## src/rtl/multicycle_pkg.sv

```systemverilog
// Shared encodings for the multi-cycle RV32I control sequencer: state
// enumeration, major opcodes and datapath select values.
package multicycle_pkg;

   typedef enum logic [3:0] {
      S_IDLE     = 4'd0,
      S_FETCH    = 4'd1,
      S_DECODE   = 4'd2,
      S_MEM_ADDR = 4'd3,
      S_MEM_RD   = 4'd4,
      S_MEM_WB   = 4'd5,
      S_MEM_WR   = 4'd6,
      S_EXEC_R   = 4'd7,
      S_EXEC_I   = 4'd8,
      S_ALU_WB   = 4'd9,
      S_BRANCH   = 4'd10,
      S_JAL      = 4'd11,
      S_JALR     = 4'd12,
      S_TRAP     = 4'd13
   } state_t;

   localparam logic [6:0] OP_LOAD   = 7'b0000011;
   localparam logic [6:0] OP_STORE  = 7'b0100011;
   localparam logic [6:0] OP_RTYPE  = 7'b0110011;
   localparam logic [6:0] OP_ITYPE  = 7'b0010011;
   localparam logic [6:0] OP_BRANCH = 7'b1100011;
   localparam logic [6:0] OP_JAL    = 7'b1101111;
   localparam logic [6:0] OP_JALR   = 7'b1100111;

   localparam logic [1:0] SRCA_PC    = 2'd0;
   localparam logic [1:0] SRCA_RS1   = 2'd1;
   localparam logic [1:0] SRCA_OLDPC = 2'd2;

   localparam logic [1:0] SRCB_RS2   = 2'd0;
   localparam logic [1:0] SRCB_FOUR  = 2'd1;
   localparam logic [1:0] SRCB_IMM   = 2'd2;

   localparam logic [1:0] REGSRC_ALUOUT = 2'd0;
   localparam logic [1:0] REGSRC_MDR    = 2'd1;
   localparam logic [1:0] REGSRC_PC     = 2'd2;

   localparam logic [1:0] ALUOP_ADD   = 2'b00;
   localparam logic [1:0] ALUOP_SUB   = 2'b01;
   localparam logic [1:0] ALUOP_RTYPE = 2'b10;
   localparam logic [1:0] ALUOP_ITYPE = 2'b11;

endpackage

```

## src/rtl/opcode_class_decoder.sv

```systemverilog
// Maps the instruction opcode to the state that follows DECODE and flags
// opcodes the core does not implement.
module opcode_class_decoder
   import multicycle_pkg::*;
(
   input  logic [6:0] i_opcode,
   output state_t     o_next_state,
   output logic       o_illegal
);

   always_comb begin
      o_next_state = S_TRAP;
      o_illegal    = 1'b1;
      case (i_opcode)
         OP_LOAD, OP_STORE: begin o_next_state = S_MEM_ADDR; o_illegal = 1'b0; end
         OP_RTYPE:          begin o_next_state = S_EXEC_R;   o_illegal = 1'b0; end
         OP_ITYPE:          begin o_next_state = S_EXEC_I;   o_illegal = 1'b0; end
         OP_BRANCH:         begin o_next_state = S_BRANCH;   o_illegal = 1'b0; end
         OP_JAL:            begin o_next_state = S_JAL;      o_illegal = 1'b0; end
         OP_JALR:           begin o_next_state = S_JALR;     o_illegal = 1'b0; end
         default: ;
      endcase
   end

endmodule

```

## src/rtl/multicycle_controller.sv

```systemverilog
// Control sequencer for the multi-cycle RV32I core: steps the shared datapath
// through fetch/decode/execute/memory/writeback with a memory-ready handshake.
module multicycle_controller
   import multicycle_pkg::*;
(
   input  logic       clk,
   input  logic       reset,
   input  logic       start,
   input  logic [6:0] opCode,
   input  logic       memReady,
   output logic       pcWrite,
   output logic       pcWriteCond,
   output logic       irWrite,
   output logic       iorD,
   output logic       memRead,
   output logic       memWrite,
   output logic       regWrite,
   output logic [1:0] regSrc,
   output logic [1:0] ALUSrcA,
   output logic [1:0] ALUSrcB,
   output logic [1:0] ALUOp,
   output logic       PCSource,
   output logic       instRetired,
   output logic       illegalInst,
   output logic [3:0] state
);

   state_t r_state;
   state_t w_next;
   state_t w_dec_next;
   logic   w_dec_illegal;

   opcode_class_decoder u_dec (
      .i_opcode     (opCode),
      .o_next_state (w_dec_next),
      .o_illegal    (w_dec_illegal)
   );

   always_ff @(posedge clk) begin
      if (reset) r_state <= S_IDLE;
      else       r_state <= w_next;
   end

   assign state = r_state;

   always_comb begin
      w_next      = r_state;
      pcWrite     = 1'b0;
      pcWriteCond = 1'b0;
      irWrite     = 1'b0;
      iorD        = 1'b0;
      memRead     = 1'b0;
      memWrite    = 1'b0;
      regWrite    = 1'b0;
      regSrc      = REGSRC_ALUOUT;
      ALUSrcA     = SRCA_PC;
      ALUSrcB     = SRCB_RS2;
      ALUOp       = ALUOP_ADD;
      PCSource    = 1'b0;
      instRetired = 1'b0;
      illegalInst = 1'b0;
      case (r_state)
         S_IDLE: if (start) w_next = S_FETCH;
         S_FETCH: begin
            memRead = 1'b1;
            ALUSrcB = SRCB_FOUR;
            if (memReady) begin
               irWrite = 1'b1;
               pcWrite = 1'b1;
               w_next  = S_DECODE;
            end
         end
         // PC+imm computed here lands in ALUOut for BRANCH/JAL
         S_DECODE: begin
            ALUSrcA = SRCA_OLDPC;
            ALUSrcB = SRCB_IMM;
            w_next  = w_dec_illegal ? S_TRAP : w_dec_next;
         end
         S_MEM_ADDR: begin
            ALUSrcA = SRCA_RS1;
            ALUSrcB = SRCB_IMM;
            w_next  = opCode[5] ? S_MEM_WR : S_MEM_RD;
         end
         S_MEM_RD: begin
            memRead = 1'b1;
            iorD    = 1'b1;
            if (memReady) w_next = S_MEM_WB;
         end
         S_MEM_WB: begin
            regWrite    = 1'b1;
            regSrc      = REGSRC_MDR;
            instRetired = 1'b1;
            w_next      = S_FETCH;
         end
         S_MEM_WR: begin
            memWrite = 1'b1;
            iorD     = 1'b1;
            if (memReady) begin
               instRetired = 1'b1;
               w_next      = S_FETCH;
            end
         end
         S_EXEC_R: begin
            ALUSrcA = SRCA_RS1;
            ALUOp   = ALUOP_RTYPE;
            w_next  = S_ALU_WB;
         end
         S_EXEC_I: begin
            ALUSrcA = SRCA_RS1;
            ALUSrcB = SRCB_IMM;
            ALUOp   = ALUOP_ITYPE;
            w_next  = S_ALU_WB;
         end
         S_ALU_WB: begin
            regWrite    = 1'b1;
            instRetired = 1'b1;
            w_next      = S_FETCH;
         end
         S_BRANCH: begin
            ALUSrcA     = SRCA_RS1;
            ALUOp       = ALUOP_SUB;
            pcWriteCond = 1'b1;
            PCSource    = 1'b1;
            instRetired = 1'b1;
            w_next      = S_FETCH;
         end
         S_JAL: begin
            regWrite    = 1'b1;
            regSrc      = REGSRC_PC;
            pcWrite     = 1'b1;
            PCSource    = 1'b1;
            instRetired = 1'b1;
            w_next      = S_FETCH;
         end
         S_JALR: begin
            ALUSrcA     = SRCA_RS1;
            ALUSrcB     = SRCB_IMM;
            regWrite    = 1'b1;
            regSrc      = REGSRC_PC;
            pcWrite     = 1'b1;
            instRetired = 1'b1;
            w_next      = S_FETCH;
         end
         S_TRAP: illegalInst = 1'b1;
         default: w_next = S_IDLE;
      endcase
   end

endmodule

```

## config.mk

```make
export PLATFORM = asap7
export DESIGN_NAME = multicycle_controller
export DESIGN_NICKNAME = d
export VERILOG_FILES = /design/src/rtl/multicycle_pkg.sv /design/src/rtl/opcode_class_decoder.sv /design/src/rtl/multicycle_controller.sv
export SDC_FILE = /design/constraint.sdc
export NUM_CORES = 1
export LEC_CHECK = 0
export BUFFER_PORTS_ARGS = -buffer_cell BUFx4_ASAP7_75t_R
export CAP_MARGIN = 0
export CORE_AREA = 2 2 6.5 6.7
export CORNER = TC
export DETAILED_ROUTE_END_ITERATION = 8
export DIE_AREA = 0 0 8.5 8.7
export GPL_ROUTABILITY_DRIVEN = 0
export PLACE_DENSITY = 0.82
export SLEW_MARGIN = 20
export SYNTH_ARGS = -nofsm -noshare
export SYNTH_HDL_FRONTEND = slang
export SYNTH_SLANG_ARGS = --single-unit
```

## constraint.sdc

```tcl
# times in ps, capacitances in fF
create_clock -name clk -period 685 [get_ports clk]
set_input_delay 205.5 -clock clk [delete_from_list [all_inputs] [get_ports clk]]
set_output_delay 205.5 -clock clk [all_outputs]
set_load 0.5 [all_outputs]
```

Word-level counts from Yosys, hierarchy flattened. Cells that the tools add are included.

Flip-flop bits (word level): 4. Input port bits: 11. Output and inout bits: 22. Logic and storage cells: 62.

Equality and inequality tests: 24. Muxes and demuxes: 23. Bitwise gates (word level): 1. Reduce and logical (&&, ||, !) cells: 13.

Operators with widths (number): $pmux 4 s9 (1); $eq 4x4->1 const B (6); $pmux 4 s6 (1); $eq 7x7->1 const B (3); $mux 4 (5); $eq 4x3->1 const B (4); $eq 7x6->1 const B (2); $pmux 2 s2 (3); $reduce_or 2->1 (6); $reduce_or 5->1 (2); $mux 1 (9); $eq 4x2->1 const B (2); $ne 2x2->1 const B (4); $reduce_or 4->1 (2); $eq 7x2->1 const B (1); $eq 7x5->1 const B (1); $reduce_or 7->1 (1); $pmux 2 s3 (1); $reduce_and 5->1 (1); $eq 4x1->1 const B (1); $logic_not 4->1 (1); $pmux 1 s2 (2); $mux 2 (1); $not 1->1 (1).

Depth between registers and ports, before layout. Gate-level depths: netlist (run 1).

Depth after elaboration: 5. Mapped depth: 6. Mapped depth without buffers: 5.

Hierarchy. A second synthesis (run 1) with hierarchy kept.

Cells, all modules: 100. Area total of the unflattened synthesis: 10.206 um^2.

By module, submodules not included: multicycle_controller (times used 1, cells an instance 78, area each 8.238 um^2, seq. area each 1.166 um^2); opcode_class_decoder (times used 1, cells an instance 22, area each 1.968 um^2, seq. area each 0.000 um^2).

Worst setup path before layout (run 1). OpenSTA, ideal clock, no wires.

Kind: input-to-output. Start point: input memReady. End point: output instRetired. Data arrival time: 291.7 ps. Data required time: 479.5 ps. Path slack: 187.8 ps. Stages: 4. Path buffers: 1. Cells stage by stage: BUFx2 AO21x1 AO21x1 AO21x1.

Longest elaborated chain between the ends: 2.

Ends and longest elaborated chain: start, declared (line multicycle_controller.sv:10) `input logic memReady,`; $mux 1 (line multicycle_controller.sv:98) `if (memReady) begin`; $pmux 1 s2 (line multicycle_controller.sv:62) `case (r_state)`; end, declared (line multicycle_controller.sv:23) `output logic instRetired,`.

No other way between the ends.

Worst setup path after layout (run 1). Same ends and word-level chain as after synthesis.

==> results of run 1 <==
-- where the power goes --
part           switching (uW)  internal [uW]  leakage (uW)
clock network            2.73           4.40      0.000205
registers                12.6           12.2      0.000901
logic                    28.5           45.6        0.0128
-- worst max path at each step --
| stage | slack [ps] | end | start |
|---|---|---|---|
| after global placement | 156 | instRetired | memReady |
| final | 155 | instRetired | memReady |
| after floorplan | 188 | instRetired | memReady |
| after CTS | 155 | instRetired | memReady |
| after global routing | 151 | instRetired | memReady |
| after detailed placement | 155 | instRetired | memReady |
-- routing by layer --
metal  share of wire, %  GRT usage [%]  vias to the layer above
M2                   35          9.254                      466
M5                  5.5          1.709                        0
M7                    0              0                        -
M1                    -              -                      400
M3                   49          8.141                       76
M4                   11          1.663                       27
M6                    0              0                        0
-- layout make-up --
class,instances,area (um^2)
well taps,32,0.9331
repair buffers,32,3.266
flip-flops and latches,4,1.166
inverters,14,0.6998
clock buffers,3,0.2187
fillers,128,5.628
multi-input cells,73,7.217
-- cell usage after synthesis (all sizes together) --
cell    count
AOI221      1
NOR2        3
AO211       1
OAI22       1
AOI21       2
OA211       4
BUF         8
NAND3       1
AO21       15
AND4        4
AO221       1
DFFHQN      4
OR3         4
OR4         4
AND3       10
INV        14
AND2        7
OA21        5
OR2         4
NAND2       6
-- worst max-delay path: cells and delay by family --
kind                   cells  cell delay [ps]
AOI/OAI and AO/OA          3               64
buffers and inverters      2               53
-- stage by stage --
step | std cells | worst slack, ps | util (%)
5_1_grt | 158 | 151.2 | 70.58
6_report | 158 | 155.0 | 70.58
2_1_floorplan | 99 | 187.8 | -
3_3_place_gp | 155 | 156.1 | 69.44
4_1_cts | 158 | 154.9 | 70.58
3_5_place_dp | 155 | 155.5 | 69.44
-- logic make-up after synthesis --
| family | synth area share [%] |
|---|---|
| AO/OA/AOI/OAI | 33.23 |
| AND/OR/NAND/NOR | 40.54 |
| buffers and inverters | 14.31 |
| flip-flops | 11.92 |
==> flow_summary.json, run 1 <==
{
  "area_delta_synth_final_pct": 38.01,
  "cellLeakagePower_uw": 0.01395,
  "yosysWarnings": 1,
  "cts_setup_buffers": 0,
  "holdPathEnd": "state[1]",
  "dpl_cell_area_um2": 13.28,
  "status": "completed",
  "io_pins": 33,
  "drtIter0Drc": 49,
  "postCtsHoldBufs": 0,
  "synth.top_cell.area_share_pct": 13.41,
  "insertion_delay_ps": 34,
  "critPathMostFrequentCell": "AO21x1",
  "hold_path_startpoint": "state[1]",
  "grt_pass1_vias": 877,
  "finalHoldViolCount": 0,
  "dp.final_hpwl_um": 215.1,
  "rows": 16,
  "period_needed_ps": 530.0,
  "tns_ps": 0,
  "grt_pass1_wl_um": 409,
  "finalSetupViolations": 0,
  "syn_nets": 110,
  "wl_m2_um": 88,
  "clock_path_buffers": 2,
  "largest_reg_flops": 4,
  "vias_per_cell": 6.133,
  "core_area_um2": 19.13,
  "r2r.worst_path.cells": 5,
  "required_ps": 480,
  "holdWs_ps": 117.5,
  "grt_max_degree": 18,
  "worst_hold_path_type": "reg2reg",
  "max_stage_delay_ps": 28,
  "drive_gt1_share_pct": 47.62,
  "die_w_um": 8.500,
  "drt-total-wl_um": 255,
  "cts_root_buf": "BUFx2",
  "clk_pin_slew_ps": 10,
  "vias": 969,
  "relSlewSlack_pct": 54.81,
  "max_slew.worst_pin.slew_ps": 144.6,
  "htreeDepth": 1,
  "fin_skew_ps": 1.378,
  "track_usage_pct": 4.266,
  "rsz0062_at_grt": "no",
  "layout_worst_path_cycle_share_pct": 77.37,
  "cts_sinks": 4,
  "timing.fmax_ghz": 1.887,
  "tritoncts": "done",
  "synth.avg_cell_area_um2": 0.09882,
  "grt_overflow": 0,
  "critPathCaptureType": "output port",
  "final_cell_mix": "BUFx4 (32), AO21x1 (15), INVx1 (11), AND3x1 (10), AND2x2 (7)",
  "synth.distinct_cells": 25,
  "wl_m4_um": 28,
  "r2r_start": "state[1]",
  "mostFrequentLayoutCell": "BUFx4",
  "wl_m3_um": 124,
  "slowest_stage": "BUFx4",
  "cp_max_fo": 7,
  "yosysSeqAreaShare_pct": 11.92,
  "ant_nets": 0,
  "ctsResizeCount": 0,
  "nets": 139,
  "start_util_pct": 51.14,
  "postLayoutCellArea_um2": 13.50,
  "maxCapViolCount": 0,
  "worst_r2r_endpoint": "state[2]",
  "synth-seq-cells": 4,
  "fin_total_pwr_uw": 106.0,
  "die_h_um": 8.700,
  "cts_buffers": 3,
  "start_kind": "input pin",
  "wl_per_cell_um": 1.614,
  "r2r_slack_ps": 409,
  "worstHoldPathCells": 1,
  "die_area_um2": 73.95,
  "synth_area_leaders": "AO21x1 (13%), DFFHQNx1 (12%), AND3x1 (8.9%)",
  "crit_chain": "BUFx4 -> AO21x1 -> AO21x1 -> AO21x1 -> BUFx4",
  "syn-cell-area_um2": 9.783,
  "firstDrtPassIters": 4,
  "path_class": "in2out",
  "port_buffers": 32,
  "drcViolationCount": 0,
  "crit_arrival_ps": 325,
  "p_per_area_nw_per_um2": 7854,
  "max-vdd-ir-drop_mv": 2.716,
  "yosys.area.top_type": "AO21x1",
  "n_antenna_cell": 0,
  "final_max_slew_viol_count": 0,
  "syn_inst": 99
}
Power figures use the tool's default switching activity.
==> run 2, diff against run 1 <==
--- a/config.mk
+++ b/config.mk
@@ -7,12 +7,12 @@
 export LEC_CHECK = 0
 export BUFFER_PORTS_ARGS = -buffer_cell BUFx4_ASAP7_75t_R
 export CAP_MARGIN = 0
-export CORE_AREA = 2 2 6.5 6.7
+export CORE_AREA = 2 2 6.7 6.9
 export CORNER = TC
 export DETAILED_ROUTE_END_ITERATION = 8
-export DIE_AREA = 0 0 8.5 8.7
+export DIE_AREA = 0 0 8.7 8.9
 export GPL_ROUTABILITY_DRIVEN = 0
-export PLACE_DENSITY = 0.82
+export PLACE_DENSITY = 0.76
 export SLEW_MARGIN = 20
 export SYNTH_ARGS = -nofsm -noshare
 export SYNTH_HDL_FRONTEND = slang
==> constraint.sdc (replaced) <==
# times in ps, capacitances in fF
create_clock -name clk -period 530 [get_ports clk]
set_input_delay 159 -clock clk [delete_from_list [all_inputs] [get_ports clk]]
set_output_delay 159 -clock clk [all_outputs]
set_load 0.5 [all_outputs]
==> flow_summary.json, run 2 (synthesis gave the netlist of run 1 again) <==
{
  "r2r_start": "state[1]",
  "area_delta_synth_final_pct": 40.39,
  "drt-total-wl_um": 259,
  "drtIter0Drc": 13,
  "wl_per_cell_um": 1.599,
  "finalSetupViolations": 0,
  "start_util_pct": 45.90,
  "core_area_um2": 21.32,
  "worst_hold_path_type": "reg2reg",
  "critPathMostFrequentCell": "AND2x2",
  "cellLeakagePower_uw": 0.01428,
  "p_per_area_nw_per_um2": 10100,
  "clock_path_buffers": 2,
  "r2r_slack_ps": 256,
  "final_max_slew_viol_count": 0,
  "fin_skew_ps": 1.370,
  "layout_worst_path_cycle_share_pct": 84.41,
  "postCtsHoldBufs": 0,
  "ant_nets": 0,
  "start_kind": "flip-flop",
  "grt_overflow": 0,
  "maxCapViolCount": 0,
  "firstDrtPassIters": 2,
  "cts_sinks": 4,
  "crit_chain": "INVx2 -> AND2x2 -> AND3x1 -> AND2x2 -> OR2x2 -> BUFx4",
  "endpoint": "pcWrite",
  "port_buffers": 32,
  "max_slew.worst_pin.slew_ps": 126.6,
  "die_w_um": 8.700,
  "htreeDepth": 1,
  "cp-startpoint": "state[0]",
  "grt_pass1_vias": 880,
  "grt_pass1_wl_um": 399,
  "cp.depth": 6,
  "cp_num_buf_inv": 2,
  "cts_setup_buffers": 0,
  "mostFrequentLayoutCell": "BUFx4",
  "finalHoldViolCount": 0,
  "tritoncts": "done",
  "max_stage_delay_ps": 89,
  "rows": 17,
  "relSlewSlack_pct": 60.45,
  "cts_root_buf": "BUFx2",
  "insertion_delay_ps": 34,
  "max-vdd-ir-drop_mv": 3.595,
  "rsz0062_at_grt": "no",
  "grt_max_degree": 18,
  "n_antenna_cell": 0,
  "r2r.worst_path.cells": 6,
  "nets": 141,
  "final_cell_mix": "BUFx4 (32), AO21x1 (15), INVx1 (11), AND3x1 (10), AND2x2 (7)",
  "dpl.cell_count": 159,
  "drive_gt1_share_pct": 48.44,
  "clk_pin_slew_ps": 10,
  "die_area_um2": 77.43,
  "path_class": "reg2out",
  "worst_r2r_endpoint": "state[0]",
  "largest_reg_flops": 4,
  "required_ps": 371,
  "drcViolationCount": 0,
  "critPathCaptureType": "output port",
  "ctsResizeCount": 0,
  "timing.fmax_ghz": 2.235,
  "track_usage_pct": 3.902,
  "tns_ps": 0,
  "fin_cells": 162,
  "io_pins": 33,
  "dp.final_hpwl_um": 221.9,
  "cp_max_fo": 12,
  "crit_arrival_ps": 288,
  "vias": 980,
  "vias_per_cell": 6.049,
  "period_needed_ps": 447.4,
  "slowest_stage": "DFFHQNx1",
  "critPathTopFamily": "simple AND/OR/NAND/NOR gates",
  "status": "completed",
  "cts_buffers": 3,
  "die_h_um": 8.900
}
run 2: cell count changes in the layout (fill, tap and decap cells not counted):
cell and delta:
BUFx3 +2
run 2: worst min-delay path by stage:
stage / from / endpoint / slack [ps] / cells past startpoint
final: state[3] / state[2] / 110 / 2
after global routing: state[3] / state[2] / 114 / 2
after CTS: state[3] / state[2] / 110 / 2
after detailed placement: state[3] / state[2] / 110 / 2
after global placement: state[3] / state[2] / 111 / 2
after floorplan: state[0] / state[0] / 99 / 3
run 2: metal layers:
metal  global-route usage, %  share of wire [%]  wire [um]
M3                     8.040                 49        128
M6                         0                  0          0
M7                         0                  0          0
M4                     1.770                8.1         21
M5                     1.617                5.4         14
M2                     7.455                 37         96
run 2: power breakdown:
part | total [uW] | internal, uW | leakage [uW] | switching (uW)
Sequential | 28.6 | 15.8 | 0.000901 | 12.8
Combinational | 101 | 60.2 | 0.0132 | 41.0
Clock | 8.97 | 5.68 | 0.000205 | 3.28
Total | 139 | 81.6 | 0.0143 | 57.1
run 2: tightest hold or removal path, delay by kind of cell (launching register included):
family	cells	cell delay [ps]
compound gates	2	56
flops	1	65
run 2: area by class of cell:
| type | instances | area (um^2) |
|---|---|---|
| sequential | 4 | 1.166 |
| inverter | 14 | 0.6998 |
| multi-input combinational | 73 | 7.217 |
| tap | 34 | 0.9914 |
| clock buffer | 3 | 0.2187 |
| timing repair buffer | 34 | 3.441 |
| fill | 131 | 7.582 |
run 2: per-stage QoR:
step / area (um^2) / power, uW / setup slack, ps / utilization [%] / hold slack, ps
2_1_floorplan: 9.783 / 100.8 / 125.8 / - / 99.08
3_3_place_gp: 13.52 / 130.6 / 94.82 / 63.41 / 110.9
3_5_place_dp: 13.52 / 130.8 / 95.16 / 63.41 / 109.6
4_1_cts: 13.73 / 139.9 / 84.62 / 64.43 / 110.0
5_1_grt: 13.73 / 145.1 / 72.78 / 64.43 / 114.2
6_report: 13.73 / 138.8 / 82.62 / 64.43 / 110.4
==> run 3, diff against run 2 <==
==> constraint.sdc (replaced) <==
# times in ps, capacitances in fF
create_clock -name clk -period 450 [get_ports clk]
set_input_delay 135 -clock clk [delete_from_list [all_inputs] [get_ports clk]]
set_output_delay 135 -clock clk [all_outputs]
set_load 0.5 [all_outputs]
==> flow_summary.json, run 3 (synthesis gave the netlist of run 1 again) <==
{
  "die_h_um": 8.900,
  "dpl.cell_count": 160,
  "n_antenna_cell": 0,
  "grt_max_degree": 18,
  "firstDrtPassIters": 2,
  "drcViolationCount": 0,
  "final_cell_mix": "BUFx4 (32), AO21x1 (15), INVx1 (11), AND3x1 (10), AND2x2 (7)",
  "clock_path_buffers": 2,
  "grt_use_m3_pct": 8.440,
  "area_delta_synth_final_pct": 41.28,
  "tns_ps": 0,
  "postCtsHoldBufs": 0,
  "die_area_um2": 77.43,
  "ctsResizeCount": 0,
  "setup_ws_ps": 36.69,
  "nets": 142,
  "max_stage_delay_ps": 97,
  "rsz0062_at_grt": "no",
  "largest_reg_flops": 4,
  "path_class": "reg2out",
  "htreeDepth": 1,
  "period_needed_ps": 413.3,
  "timing.fmax_ghz": 2.420,
  "core_area_um2": 21.32,
  "crit_chain": "NAND2x1 -> OA21x2 -> NOR2x1 -> OR2x2 -> BUFx4",
  "grt_pass1_wl_um": 437,
  "track_usage_pct": 4.326,
  "fin_skew_ps": 1.428,
  "wl_per_cell_um": 1.669,
  "regArea_um2": 1.166,
  "drtIter0Drc": 68,
  "cts_sinks": 4,
  "start_kind": "flip-flop",
  "critPathCaptureType": "output port",
  "drt-total-wl_um": 272,
  "relSlewSlack_pct": 60.58,
  "status": "completed",
  "mostFrequentLayoutCell": "BUFx4",
  "cellLeakagePower_uw": 0.01441,
  "grt_overflow": 0,
  "slowest_stage": "DFFHQNx1",
  "max_slew.worst_pin.slew_ps": 126.2,
  "pre_cts_ws_ps": 62.32,
  "die_w_um": 8.700,
  "start_util_pct": 45.90,
  "port_buffers": 32,
  "m2_usage_pct": 8.348,
  "clk_pin_slew_ps": 10,
  "layout_worst_path_cycle_share_pct": 91.85,
  "crit_arrival_ps": 278,
  "io_pins": 33,
  "finalHoldViolCount": 0,
  "maxCapViolCount": 0,
  "vias_per_cell": 6.350,
  "cts_setup_buffers": 0,
  "use_m4_pct": 2.186,
  "p_per_area_nw_per_um2": 11990,
  "vias": 1035,
  "worst_hold_path_type": "reg2reg",
  "dp.final_hpwl_um": 226.5,
  "finalSetupViolations": 0,
  "final_max_slew_viol_count": 0,
  "max-vdd-ir-drop_mv": 5.277,
  "drive_gt1_share_pct": 48.84,
  "tritoncts": "done",
  "ant_nets": 0,
  "insertion_delay_ps": 34,
  "cp_max_fo": 17,
  "grt_most_used_layer": "M3",
  "fin_cells": 163,
  "fill_cells": 145,
  "grt_pass1_vias": 941,
  "cts_buffers": 3,
  "required_ps": 315,
  "multi_input_area_um2": 7.217,
  "rows": 17,
  "cts_root_buf": "BUFx2"
}
run 3: layout make-up:
cell class	instances	share of cell area [%]
tap	34	7.173
inverter	14	5.063
timing repair buffer	35	25.53
clock buffer	3	1.582
sequential	4	8.439
multi-input combinational	73	52.22
run 3: report_power, final:
part,internal [uW],switching (uW),total [uW],leakage [uW]
Clock,6.69,4.00,10.7,0.000205
Sequential,18.5,11.5,30.0,0.000901
Combinational,72.1,52.8,125,0.0133
Total,97.3,68.3,166,0.0144
run 3: routing by layer:
layer | vias to the layer above | routed length [um]
M4 | 26 | 21
M1 | 406 | -
M7 | - | 0
M5 | 0 | 18
M6 | 0 | 0
M2 | 543 | 97
M3 | 60 | 134
run 3: worst paths after layout:
path	from	end	slack, ps	cells after the start
max	state[2]	pcWrite	37	5
min reg2reg	state[1]	state[1]	97	2
max reg2reg	state[2]	state[0]	190	5
min	state[1]	state[1]	97	2
run 3: metrics by stage:
stage / hold slack (ps) / area, um^2 / utilization (%) / power, uW
3_3_place_gp: 97.23 / 13.60 / 63.82 / 155.7
6_report: 96.97 / 13.82 / 64.84 / 165.7
5_1_grt: 100.8 / 13.82 / 64.84 / 173.3
3_5_place_dp: 97.44 / 13.60 / 63.82 / 155.9
2_1_floorplan: 99.08 / 9.783 / - / 118.7
4_1_cts: 97.68 / 13.82 / 64.84 / 166.7
run 3: worst max-delay path, delay by kind of cell, from the launching register on:
| family | cells | cell delay (ps) |
|---|---|---|
| simple gates | 3 | 89 |
| buf+inv | 1 | 25 |
| flops | 1 | 97 |
| compound gates | 1 | 32 |
